File: src/rtl/delta_pulse_src_if.sv
// Pixel stream bus for delta_pulse_src: data, valid/ready handshake and
// frame/line markers. The master drives the pixel side, the slave drives ready.
interface delta_pulse_src_if #(
  parameter int G_PIX_W = 8
) ();
  logic [G_PIX_W-1:0] m_data;
  logic               m_valid;
  logic               m_ready;
  logic               m_sof;
  logic               m_eol;

  modport master (
    output m_data,
    output m_valid,
    output m_sof,
    output m_eol,
    input  m_ready
  );

  modport slave (
    input  m_data,
    input  m_valid,
    input  m_sof,
    input  m_eol,
    output m_ready
  );
endinterface

File: src/rtl/delta_pulse_src.sv
// delta_pulse_src: test-pattern source that emits frames of pixels which are
// zero everywhere except a short symmetric pulse (255,192,100,32) centred on
// (cx,cy). Lines are separated by G_HBLANK idle cycles and frames by
// G_VBLANK idle cycles. G_HBLANK and G_VBLANK are expected to be at least 1.
// All stream outputs are registered; their next values are derived from the
// next FSM state and position, so a stalled pixel holds without extra logic.
module delta_pulse_src #(
  parameter int G_PIX_W  = 8,
  parameter int G_HBLANK = 4,
  parameter int G_VBLANK = 16
) (
  input  logic                clk,
  input  logic                rst_n,
  input  logic                start,
  input  logic [11:0]         cfg_w,
  input  logic [11:0]         cfg_h,
  input  logic [11:0]         cfg_cx,
  input  logic [11:0]         cfg_cy,
  input  logic [7:0]          cfg_frames,
  input  logic                stop,
  output logic                busy,
  delta_pulse_src_if.master   m
);

  localparam logic [1:0] ST_IDLE   = 2'd0;
  localparam logic [1:0] ST_LINE   = 2'd1;
  localparam logic [1:0] ST_HBLANK = 2'd2;
  localparam logic [1:0] ST_VBLANK = 2'd3;

  localparam int CNT_W = 16;
  localparam logic [CNT_W-1:0] HBLANK_LAST = CNT_W'(G_HBLANK - 1);
  localparam logic [CNT_W-1:0] VBLANK_LAST = CNT_W'(G_VBLANK - 1);

  // Pulse value at (px,py). A centre outside the frame gives an all-zero
  // frame, so a centre just past the right edge must not leak its taps in.
  function automatic logic [7:0] pulse_value(
    input logic [11:0] px,
    input logic [11:0] py,
    input logic [11:0] pw,
    input logic [11:0] ph,
    input logic [11:0] pcx,
    input logic [11:0] pcy
  );
    logic [11:0] dx;
    logic [7:0]  val;
    dx  = (px >= pcx) ? (px - pcx) : (pcx - px);
    val = 8'd0;
    if ((pcx < pw) && (pcy < ph) && (py == pcy)) begin
      case (dx)
        12'd0:   val = 8'd255;
        12'd1:   val = 8'd192;
        12'd2:   val = 8'd100;
        12'd3:   val = 8'd32;
        default: val = 8'd0;
      endcase
    end else begin
      val = 8'd0;
    end
    return val;
  endfunction

  logic [1:0]         state_r,  state_s;
  logic [11:0]        w_r,      w_s;
  logic [11:0]        h_r,      h_s;
  logic [11:0]        cx_r,     cx_s;
  logic [11:0]        cy_r,     cy_s;
  logic [7:0]         frames_r, frames_s;
  logic [11:0]        x_r,      x_s;
  logic [11:0]        y_r,      y_s;
  logic [CNT_W-1:0]   blank_r,  blank_s;
  logic [7:0]         fcnt_r,   fcnt_s;
  logic               stop_r,   stop_s;
  logic [7:0]         fcnt_inc_s;

  logic [G_PIX_W-1:0] data_r,   data_s;
  logic               valid_r,  valid_s;
  logic               sof_r,    sof_s;
  logic               eol_r,    eol_s;
  logic               busy_r,   busy_s;

  // Next-state logic: config latch, raster position, blanking and frame count.
  always_comb begin
    state_s    = state_r;
    w_s        = w_r;
    h_s        = h_r;
    cx_s       = cx_r;
    cy_s       = cy_r;
    frames_s   = frames_r;
    x_s        = x_r;
    y_s        = y_r;
    blank_s    = blank_r;
    fcnt_s     = fcnt_r;
    stop_s     = stop_r | stop;
    fcnt_inc_s = (fcnt_r == 8'hFF) ? fcnt_r : (fcnt_r + 8'd1);

    case (state_r)
      ST_IDLE: begin
        stop_s = 1'b0;
        if (start && (cfg_w != 12'd0) && (cfg_h != 12'd0)) begin
          w_s      = cfg_w;
          h_s      = cfg_h;
          cx_s     = cfg_cx;
          cy_s     = cfg_cy;
          frames_s = cfg_frames;
          x_s      = 12'd0;
          y_s      = 12'd0;
          fcnt_s   = 8'd0;
          state_s  = ST_LINE;
        end else begin
          state_s  = ST_IDLE;
        end
      end

      ST_LINE: begin
        if (valid_r && m.m_ready) begin
          if (x_r == (w_r - 12'd1)) begin
            x_s     = 12'd0;
            blank_s = {CNT_W{1'b0}};
            if (y_r == (h_r - 12'd1)) begin
              state_s = ST_VBLANK;
            end else begin
              y_s     = y_r + 12'd1;
              state_s = ST_HBLANK;
            end
          end else begin
            x_s = x_r + 12'd1;
          end
        end else begin
          state_s = ST_LINE;
        end
      end

      ST_HBLANK: begin
        if (blank_r == HBLANK_LAST) begin
          state_s = ST_LINE;
        end else begin
          blank_s = blank_r + {{(CNT_W-1){1'b0}}, 1'b1};
        end
      end

      ST_VBLANK: begin
        if (blank_r == VBLANK_LAST) begin
          fcnt_s = fcnt_inc_s;
          if (stop_r || stop || ((frames_r != 8'd0) && (fcnt_inc_s == frames_r))) begin
            state_s = ST_IDLE;
            stop_s  = 1'b0;
          end else begin
            state_s = ST_LINE;
            x_s     = 12'd0;
            y_s     = 12'd0;
          end
        end else begin
          blank_s = blank_r + {{(CNT_W-1){1'b0}}, 1'b1};
        end
      end

      default: begin
        state_s = ST_IDLE;
        stop_s  = 1'b0;
      end
    endcase
  end

  // Output values for the coming cycle, taken from the next position.
  always_comb begin
    valid_s = (state_s == ST_LINE);
    busy_s  = (state_s != ST_IDLE);
    if (valid_s) begin
      data_s = G_PIX_W'(pulse_value(x_s, y_s, w_s, h_s, cx_s, cy_s));
      sof_s  = (x_s == 12'd0) && (y_s == 12'd0);
      eol_s  = (x_s == (w_s - 12'd1));
    end else begin
      data_s = {G_PIX_W{1'b0}};
      sof_s  = 1'b0;
      eol_s  = 1'b0;
    end
  end

  // State, configuration, counters and registered outputs.
  always_ff @(posedge clk or negedge rst_n) begin
    if (!rst_n) begin
      state_r  <= ST_IDLE;
      w_r      <= 12'd0;
      h_r      <= 12'd0;
      cx_r     <= 12'd0;
      cy_r     <= 12'd0;
      frames_r <= 8'd0;
      x_r      <= 12'd0;
      y_r      <= 12'd0;
      blank_r  <= {CNT_W{1'b0}};
      fcnt_r   <= 8'd0;
      stop_r   <= 1'b0;
      data_r   <= {G_PIX_W{1'b0}};
      valid_r  <= 1'b0;
      sof_r    <= 1'b0;
      eol_r    <= 1'b0;
      busy_r   <= 1'b0;
    end else begin
      state_r  <= state_s;
      w_r      <= w_s;
      h_r      <= h_s;
      cx_r     <= cx_s;
      cy_r     <= cy_s;
      frames_r <= frames_s;
      x_r      <= x_s;
      y_r      <= y_s;
      blank_r  <= blank_s;
      fcnt_r   <= fcnt_s;
      stop_r   <= stop_s;
      data_r   <= data_s;
      valid_r  <= valid_s;
      sof_r    <= sof_s;
      eol_r    <= eol_s;
      busy_r   <= busy_s;
    end
  end

  assign m.m_data  = data_r;
  assign m.m_valid = valid_r;
  assign m.m_sof   = sof_r;
  assign m.m_eol   = eol_r;
  assign busy      = busy_r;

endmodule

File: src/flat_wrapper.sv
// flat-port wrapper written by rule: the top's interface ports become plain ports
module delta_pulse_src_flat 
#(
  parameter int G_PIX_W  = 8,
  parameter int G_HBLANK = 4,
  parameter int G_VBLANK = 16
)
  (clk, rst_n, start, cfg_w, cfg_h, cfg_cx, cfg_cy, cfg_frames, stop, busy, m_m_data, m_m_valid, m_m_sof, m_m_eol, m_m_ready);
  delta_pulse_src_if #(.G_PIX_W(G_PIX_W)) m_i ();
  input  logic clk;
  input  logic rst_n;
  input  logic start;
  input  logic [11:0] cfg_w;
  input  logic [11:0] cfg_h;
  input  logic [11:0] cfg_cx;
  input  logic [11:0] cfg_cy;
  input  logic [7:0] cfg_frames;
  input  logic stop;
  output logic busy;
  output wire logic [$bits(m_i.m_data)-1:0] m_m_data;
  output wire logic [$bits(m_i.m_valid)-1:0] m_m_valid;
  output wire logic [$bits(m_i.m_sof)-1:0] m_m_sof;
  output wire logic [$bits(m_i.m_eol)-1:0] m_m_eol;
  input wire logic [$bits(m_i.m_ready)-1:0] m_m_ready;
  assign m_m_data = m_i.m_data;
  assign m_m_valid = m_i.m_valid;
  assign m_m_sof = m_i.m_sof;
  assign m_m_eol = m_i.m_eol;
  assign m_i.m_ready = m_m_ready;
  delta_pulse_src #(.G_PIX_W(G_PIX_W), .G_HBLANK(G_HBLANK), .G_VBLANK(G_VBLANK)) u_core (.clk(clk), .rst_n(rst_n), .start(start), .cfg_w(cfg_w), .cfg_h(cfg_h), .cfg_cx(cfg_cx), .cfg_cy(cfg_cy), .cfg_frames(cfg_frames), .stop(stop), .busy(busy), .m(m_i));
endmodule
File: config.mk
export PLATFORM = ihp-sg13g2
export DESIGN_NAME = delta_pulse_src_flat
export DESIGN_NICKNAME = d
export VERILOG_FILES = /design/src/rtl/delta_pulse_src_if.sv /design/src/rtl/delta_pulse_src.sv /design/src/flat_wrapper.sv
export SDC_FILE = /design/constraint.sdc
export NUM_CORES = 1
export LEC_CHECK = 0
export ABC_CLOCK_PERIOD_IN_PS = 3900
export BUFFER_PORTS_ARGS = -buffer_cell sg13g2_buf_2
export CAP_MARGIN = 20
export CORE_MARGIN = 20
export CORE_UTILIZATION = 25
export CTS_BUF_LIST = sg13g2_buf_4 sg13g2_buf_8
export CTS_CLUSTER_SIZE = 5
export DETAILED_ROUTE_END_ITERATION = 6
export PLACE_DENSITY = 0.42
export SLEW_MARGIN = 10
export SYNTH_ARGS = -nofsm -noshare
export SYNTH_HDL_FRONTEND = slang
export SYNTH_SLANG_ARGS = --single-unit
File: constraint.sdc
create_clock -name clk -period 3.9 [get_ports clk]
set_input_delay 0 -clock clk [delete_from_list [all_inputs] [get_ports clk]]
set_output_delay 0 -clock clk [all_outputs]
set_load 0.03 [all_outputs]
==> results.ini, run 1 <==
[min_path]
min-delay-start = cfg_cx[2]
min_path_cells = 2
min_to = u_core.cx_r[2]
hold_class = in -> reg

[setup_path]
r2r_start = u_core.w_r[0]
r2r_cells = 21
critical_path.startpoint_type = register
endpoint_kind = register
crit_type = reg -> reg
arrival_ns = 3.77
rrSetupSlack_ns = 0.30
cp_max_fo = 8
r2r-end = u_core.m.m_data[2]
crit_required_ns = 4.07

[synth]
synth_fp_nets = 1246
yosysMostFrequentCell = dfrbpq_1
synth.distinct_cells = 38
synth_area_leaders = dfrbpq_1 (34%), mux2_1 (6.7%), xnor2_1 (5.4%), a21oi_1 (4.4%), nor2_1 (4.2%)
ys.flop_type = dfrbpq_1
ys_ff_latch = 116
yosysWarningCount = 1
synth_commonest_cells = dfrbpq_1 (116), nor2_1 (95), nand2_1 (89)
synth.avg_cell_area_um2 = 14.0
synth_top_area_cell = dfrbpq_1
syn_inst = 1185
yosysSeqAreaShare_pct = 34.3
synth_area_um2 = 16600
synth_top_cell_area_share_pct = 34.3

[final_layout]
area_delta_synth_final_pct = 13.6
layout.nets = 1402
fillers = 4507
utilization_pct = 28.9
drive_gt1_share_pct = 12.2
antennaDiodeCount = 0

[floorplanning]
pin_count = 73
row_count = 67
dieArea_um2 = 88400
num_tap_cells = 0
fp.dieH_um = 297
die_w_um = 297
core_region_area_um2 = 65000
initial_utilization_pct = 25.5

[clock_tree]
numCtsBuffers = 49
clk_latency_ns = 0.30
htreeDepth = 5
cts_root_buffer = buf_8
cts_tree = built
cts.sinks = 116
cts.path.max_buffers = 3
clk_pin_slew_worst_paths_ns = 0.03

[power_and_ir_drop]
swShare_pct = 17.1
p_seq_share_pct = 51.1
combinationalPowerShare_pct = 4.7
p_leak_nw = 2960
peakVddDrop_mv = 2.17
pwr-share-clk_pct = 44.2
power.density_nw_per_um2 = 167
p_sw_uw = 535
internal_power_mw = 2.59

[placement]
finalWeightedCongestion = 0.475
post-dp-hpwl_mm = 32.8
io_buffers = 72

[timing]
grt_setup_unrepaired = no
min_period_ns = 3.60
slew-limit-headroom_pct = 83.2
hold_violations = 0
fin_worst_skew_ns = 0.00911
report.final.slew_viol_count = 0
clock.fmax_mhz = 277
fin_crit_sh_pct = 92.4
setup_tns_ns = 0
worst_pin_slew_ns = 0.422
drv_fanout = 1
setup_viol = 0

[run_status]
violations = fanout limit
run_status = finished, violations left

[drt]
antenna_left = 0
vias_per_cell = 6.29
wl_per_cell_um = 30.4
vias = 8503
drt-total-wl_mm = 41.0
drc_errors = 0
first_pass_iters = 4
drtIter0Drc = 405

[grt]
track_usage_pct = 6.08
antenna_found_initial = 0
grt_max_degree = 17
grt_pass1_vias = 8813
gr-total-overflow = 0
grt_pass1_wl_mm = 62.3

[run]
max_cap_viol_count = 0

==> layout make-up <==
cell class | instances | area (µm²) | area share [%]
multi-input combinational | 891 | 9400 | 50.0
sequential | 116 | 5680 | 30.2
timing repair buffer | 208 | 2080 | 11.1
clock buffer | 49 | 1160 | 6.15
inverter | 75 | 417 | 2.22
clock inverter | 12 | 65.3 | 0.347
==> repair_timing <==
| item | 4_1_cts | 5_1_grt |
|---|---|---|
| endpoints found under the setup margin | 0 | 4 |
| hold endpoints to repair | 44 | 0 |
| hold buffers | 41 | 0 |
| setup buffers | 0 | 8 |
| resized for setup | 0 | 10 |
==> worst max-delay path, cell delays in order (launching register included) <==
cell	delay, ns
dfrbpq_1	0.22
nor4_2	0.16
buf_2	0.14
mux2_1	0.11
a22oi_1	0.08
nor4_2	0.24
buf_2	0.19
nand4_1	0.12
a21o_1	0.19
buf_1	0.14
nor3_2	0.15
nand3_1	0.11
a22oi_1	0.18
xor2_1	0.16
nor4_1	0.14
nand4_1	0.23
buf_1	0.14
a221oi_1	0.09
and4_1	0.19
nand4_1	0.11
or4_1	0.29
o21ai_1	0.11
==> per-stage QoR <==
| step | area, µm² | hold WS, ns | worst slack [ns] | std cells | power, mW |
|---|---|---|---|---|---|
| floorplan | 16600 | 0.0956 | 0.865 | 1185 | 1.67 |
| global placement | 16800 | 0.168 | 0.141 | 1241 | 1.74 |
| detailed placement | 16800 | 0.178 | 0.0804 | 1241 | 1.74 |
| CTS | 18700 | 0.00179 | 0.0489 | 1343 | 3.15 |
| global route | 18800 | 0.00425 | 0.0111 | 1351 | 3.24 |
| finish | 18800 | 0.0251 | 0.296 | 1351 | 3.13 |
==> flip-flops by register name, summed over array words and instances, names as in the netlist, 2 cells and up <==
| name | count |
|---|---|
| u_core.blank_r | 16 |
| u_core.cx_r | 12 |
| u_core.cy_r | 12 |
| u_core.fcnt_r | 8 |
| u_core.frames_r | 8 |
| u_core.h_r | 12 |
| u_core.m.m_data | 5 |
| u_core.state_r | 2 |
| u_core.w_r | 12 |
| u_core.x_r | 12 |
| u_core.y_r | 12 |
==> placed cells by master, fill, tap and decap left out, drive strengths merged, types with 39 or more instances in the layout <==
cell         Yosys  final
buf            103    216
dfrbpq         116    116
nor2            96     96
nand2           90     90
inv             75     87
a21oi           86     86
o21ai           76     76
xnor2           62     62
mux2            61     61
nand3           47     47
and2            46     46
nor2b           44     44
nor3            43     43
dlygate4sd3      0     41
nand4           39     39
==> power by group through the flow <==
stage / sequential [mW] / combinational, mW / clock (mW)
after detailed placement: 1.61 / 0.124 / 0
after global routing: 1.60 / 0.165 / 1.47
after floorplan: 1.61 / 0.0628 / 0
final: 1.60 / 0.148 / 1.38
after CTS: 1.60 / 0.150 / 1.40
after global placement: 1.61 / 0.124 / 0
==> layer usage <==
metal	wire length (µm)	vias up	part of all wire (%)	track usage (%)
Metal1	-	4485	-	-
Metal5	6	-	0.015	0
Metal4	1110	2	2.7	0.145
Metal3	18200	123	44	10.0
Metal2	21700	3893	53	14.6
==> how the worst max path moves through the flow <==
stage | start | end | cells past startpoint
after global placement | cfg_w[8] | u_core.m.m_data[7] | 19
after detailed placement | cfg_w[8] | u_core.m.m_data[2] | 19
after CTS | cfg_w[1] | u_core.m.m_data[7] | 20
after floorplan | u_core.fcnt_r[3] | u_core.m.m_data[2] | 25
final | u_core.w_r[0] | u_core.m.m_data[2] | 21
after global routing | u_core.fcnt_r[1] | u_core.m.m_data[2] | 20
==> logic make-up (layout without fill, tap and decap cells) <==
group	Yosys count	in the layout	share of synthesized area [%]
simple gates	529	529	29.3
compound gates	221	221	13.5
buf+inv	178	344	9.08
flops	116	116	34.3
xor+xnor	80	80	7.01
mux	61	61	6.68
Power figures use the tool's default switching activity.
==> run 2, diff against run 1 <==
Settings changed: CAP_MARGIN 20 to 30, CORE_ASPECT_RATIO from default to 1.75.
==> results.ini, run 2 (same netlist as run 1, synthesis figures left out) <==
[timing]
setup_viol = 0
slew-limit-headroom_pct = 84.3
report.final.slew_viol_count = 0
worst_pin_slew_ns = 0.394
hold_violations = 0
min_period_ns = 3.73
setup_slack_ns = 0.172
clock.fmax_mhz = 268
drv_fanout = 1
fin_crit_sh_pct = 95.6
fin_worst_skew_ns = 0.00993

[clock_tree]
cts.sinks = 116
cts_root_buffer = buf_8
cts.path.max_buffers = 3
numCtsBuffers = 49
cts_tree = built
clk_latency_ns = 0.32
htreeDepth = 5
clk_pin_slew_worst_paths_ns = 0.02

[placement]
dpl_worst_slack_ns = -0.0405
post-dp-hpwl_mm = 36.2
finalWeightedCongestion = 0.490
io_buffers = 72

[setup_path]
cp_max_fo = 7
r2r-end = u_core.m.m_data[7]
r2r_start = u_core.fcnt_r[3]
crit_required_ns = 4.08
r2r_cells = 22
critical_path.startpoint_type = input pin
rrSetupSlack_ns = 0.31
arrival_ns = 3.91
endpoint_kind = register
crit_type = in -> reg

[power_and_ir_drop]
power.density_nw_per_um2 = 163
total_power_mw = 3.15
p_leak_nw = 2950
peakVddDrop_mv = 2.68

[run_status]
run_status = finished, violations left
violations = fanout limit

[final_layout]
largest_reg_flops = 16
fillers = 4509
top_register = u_core.blank_r
layout.nets = 1452
area_delta_synth_final_pct = 16.6
utilization_pct = 29.6
final_common_cell = dfrbpq_1
final_cell_mix = dfrbpq_1 (116), buf_1 (110), nor2_1 (95), buf_2 (92), nand2_1 (89)
drive_gt1_share_pct = 12.6
antennaDiodeCount = 0

[drt]
top_layer_used = Metal4
wl_per_cell_um = 31.9
vias = 8939
drtIter0Drc = 558
antenna_left = 0
vias_per_cell = 6.38
route.metal3.wl_mm = 15.7
drc_errors = 0
metal2Wirelength_mm = 27.6
first_pass_iters = 5
drt-total-wl_mm = 44.7
wl_metal4_mm = 1.46

[grt]
track_usage_pct = 6.71
grt_pass1_vias = 8859
grt_max_degree = 17
grt_pass1_wl_mm = 66.4
antenna_found_initial = 0
gr-total-overflow = 0

[floorplanning]
fp.dieH_um = 380
core_region_area_um2 = 65200
initial_utilization_pct = 25.4
num_tap_cells = 0
die_w_um = 235
dieArea_um2 = 89200
pin_count = 73
row_count = 89

[min_path]
hold_class = in -> reg
min-delay-start = cfg_w[7]
min_to = u_core.w_r[7]
min_path_cells = 2

[run]
max_cap_viol_count = 0

-- run 2: changes by cell type in the layout (fill, tap and decap cells not counted), sizes merged --
cell	change
buf	+39
dlygate4sd3	+11
-- run 2: area by class of cell --
type | instances | area, µm² | share of cell area [%]
Inverter | 75 | 417 | 2.16
Multi-Input combinational cell | 891 | 9440 | 48.9
Clock buffer | 49 | 1160 | 5.99
Sequential cell | 116 | 5680 | 29.4
Timing Repair Buffer | 258 | 2550 | 13.2
Clock inverter | 12 | 65.3 | 0.338
-- run 2: layer usage --
layer / up-vias / GRT usage (%)
Metal1: 4589 / -
Metal5: - / 0
Metal3: 195 / 8.34
Metal2: 4155 / 19.7
Metal4: 0 / 0.0784
-- run 2: stage by stage --
stage	setup TNS [ns]	instances	area [µm²]	hold slack, ns
after floorplan	0	1185	16600	0.0956
after global placement	-0.210	1269	17000	0.168
after detailed placement	-0.101	1269	17000	0.179
after CTS	0	1382	19000	0.0163
after global routing	-0.0472	1401	19300	0.0202
final	0	1401	19300	0.0655
-- run 2: worst max-delay path by stage --
stage | from | end
6_report | cfg_w[8] | u_core.m.m_eol
5_1_grt | cfg_w[8] | u_core.m.m_eol
4_1_cts | cfg_h[5] | u_core.m.m_eol
3_5_place_dp | u_core.w_r[0] | u_core.m.m_data[2]
3_3_place_gp | u_core.w_r[1] | u_core.m.m_data[7]
2_1_floorplan | u_core.fcnt_r[3] | u_core.m.m_data[2]
-- run 2: what timing repair did --
| action | in CTS | in global routing |
|---|---|---|
| hold buffers | 51 | 1 |
| pin swaps | 1 | 21 |
| gates resized for setup | 0 | 21 |
| endpoints found under the hold margin | 51 | 1 |
| cloned | 0 | 0 |
| setup buffers | 1 | 18 |
| endpoints found under the setup margin | 4 | 5 |
-- run 2: report_power, final --
part	internal, mW	switching, mW
sequential	1.59	0.00527
clock	0.926	0.460
combinational	0.0804	0.0803
-- run 2: worst max-delay path: stages --
cell and delay (ns):
dlygate4sd3_1 0.36, buf_2 0.10, nor3_1 0.28, nand4_1 0.16, buf_4 0.12, nand4_1 0.11, buf_1 0.15, buf_2 0.14
buf_1 0.18, buf_1 0.17, o21ai_1 0.12, nor2_1 0.08, inv_1 0.09, nor3_1 0.26, nand3_1 0.12, buf_2 0.12
or3_1 0.19, nor3_1 0.12, xnor2_1 0.15, xnor2_1 0.21, nand3_1 0.13, nor4_1 0.23, nand2_1 0.19, a21oi_1 0.11
==> run 3, diff against run 2 <==
Settings changed: BUFFER_PORTS_ARGS -buffer_cell sg13g2_buf_2 to default, DONT_BUFFER_PORTS from default to 1, GPL_TIMING_DRIVEN from default to 0, PLACE_DENSITY 0.42 to 0.41.
==> results.ini, run 3 (same netlist as run 1, synthesis figures left out) <==
[run_status]
run_status = finished, violations left
violations = hold timing, fanout limit

[placement]
finalWeightedCongestion = 0.483
io_buffers = 0
post-dp-hpwl_mm = 37.7
dpl_worst_slack_ns = -2.16

[floorplanning]
core_region_area_um2 = 65200
initial_utilization_pct = 25.4
row_count = 89
fp.dieH_um = 380
die_w_um = 235
num_tap_cells = 0
pin_count = 73
dieArea_um2 = 89200

[setup_path]
r2r_start = u_core.w_r[1]
endpoint = u_core.m.m_data[2]
cp_slowest_stage_delay_ns = 0.23
r2r-end = u_core.m.m_data[2]
rrSetupSlack_ns = 0.10
crit_top_cell = buf_2
crit_required_ns = 4.07
crit_type = reg -> reg
cp_max_fo = 8
endpoint_kind = register
crit_start = u_core.w_r[1]
critPathSlowestCell = and4_2
r2r_cells = 25
arrival_ns = 3.97
critical_path.startpoint_type = register

[final_layout]
largest_reg_flops = 16
final_common_cell = buf_1
top_register = u_core.blank_r
antennaDiodeCount = 0
final_cell_mix = buf_1 (137), dfrbpq_1 (114), nor2_1 (95), inv_1 (84), nand2_1 (84)
layout.nets = 1466
area_delta_synth_final_pct = 20.3
drive_gt1_share_pct = 11.7
utilization_pct = 30.5

[power_and_ir_drop]
peakVddDrop_mv = 5.50
total_power_mw = 3.13
p_leak_nw = 2910
power.density_nw_per_um2 = 157

[grt]
track_usage_pct = 7.42
grt_pass1_vias = 8896
grt_max_degree = 56
gr-total-overflow = 0
grt_pass1_wl_mm = 71.2
antenna_found_initial = 0

[timing]
report.final.slew_viol_count = 0
grt_setup_unrepaired = yes
min_period_ns = 3.80
drv_fanout = 1
hold_violations = 51
setup_viol = 0
hold_ws_ns = -0.163
fin_worst_skew_ns = 0.0108
setup_slack_ns = 0.104
worst_pin_slew_ns = 0.400
setup_tns_ns = 0
clock.fmax_mhz = 263
slew-limit-headroom_pct = 84.1
fin_crit_sh_pct = 97.3

[clock_tree]
cts.path.max_buffers = 3
clk_pin_slew_worst_paths_ns = 0.03
numCtsBuffers = 49
clk_latency_ns = 0.32
cts_tree = built
cts.sinks = 116
cts_root_buffer = buf_8
htreeDepth = 5

[drt]
wl_metal4_mm = 2.36
wl_per_cell_um = 35.6
drtIter0Drc = 513
antenna_left = 0
vias_per_cell = 6.55
first_pass_iters = 5
drc_errors = 0
drt-total-wl_mm = 50.3
vias = 9265
route.metal3.wl_mm = 18.6
metal2Wirelength_mm = 29.4

[run]
max_cap_viol_count = 0

[min_path]
hold_class = in -> async

[run 3: report_power, final]
group,internal [mW],switching [mW]
clock network,0.926,0.467
registers,1.59,0.00399
logic,0.0710,0.0673
total,2.59,0.538
[run 3: metrics by stage]
| step | instances | area [µm²] | hold slack (ns) |
|---|---|---|---|
| after floorplan | 1185 | 16600 | 0.0956 |
| after global placement | 1185 | 16600 | 0.105 |
| after detailed placement | 1223 | 16800 | 0.112 |
| after CTS | 1369 | 19500 | 0.00395 |
| after global routing | 1415 | 19900 | 0.0267 |
| final | 1415 | 19900 | -0.163 |
[run 3: repair_timing]
action | in CTS | in global routing
resized for setup | 47 | 25
hold endpoints to repair | 103 | 0
hold buffers | 57 | 0
pin swaps | 19 | 43
setup buffers | 29 | 40
endpoints found under the setup margin | 23 | 5
[run 3: per-layer routing]
metal | vias up | global-route usage (%)
Metal1 | 4625 | -
Metal2 | 4380 | 20.9
Metal3 | 258 | 9.61
Metal4 | 2 | 0.456
Metal5 | - | 0
[run 3: final cells by class]
cell class / count / area (µm²)
fill: 4526 / 45300
multi-input combinational: 891 / 9470
sequential: 116 / 5690
timing repair buffer: 172 / 2020
clock buffer: 49 / 1160
buffer: 100 / 1100
inverter: 75 / 417
clock inverter: 12 / 65.3
[run 3: critical path, delay by kind of cell, from the launching register on]
family	cells	cell delay [ns]
buffers and inverters	8	0.91
multiplexers	1	0.17
flip-flops	1	0.18
AO/OA/AOI/OAI	6	0.76
AND/OR/NAND/NOR	10	1.63
[run 3: how the worst min path moves through the flow]
stage          startpoint                 to
5_1_grt             rst_n      u_core.w_r[4]
6_report            rst_n      u_core.w_r[5]
2_1_floorplan       rst_n  u_core.blank_r[0]
4_1_cts             rst_n  u_core.state_r[1]
3_5_place_dp     cfg_h[0]      u_core.h_r[0]
3_3_place_gp     cfg_h[0]      u_core.h_r[0]
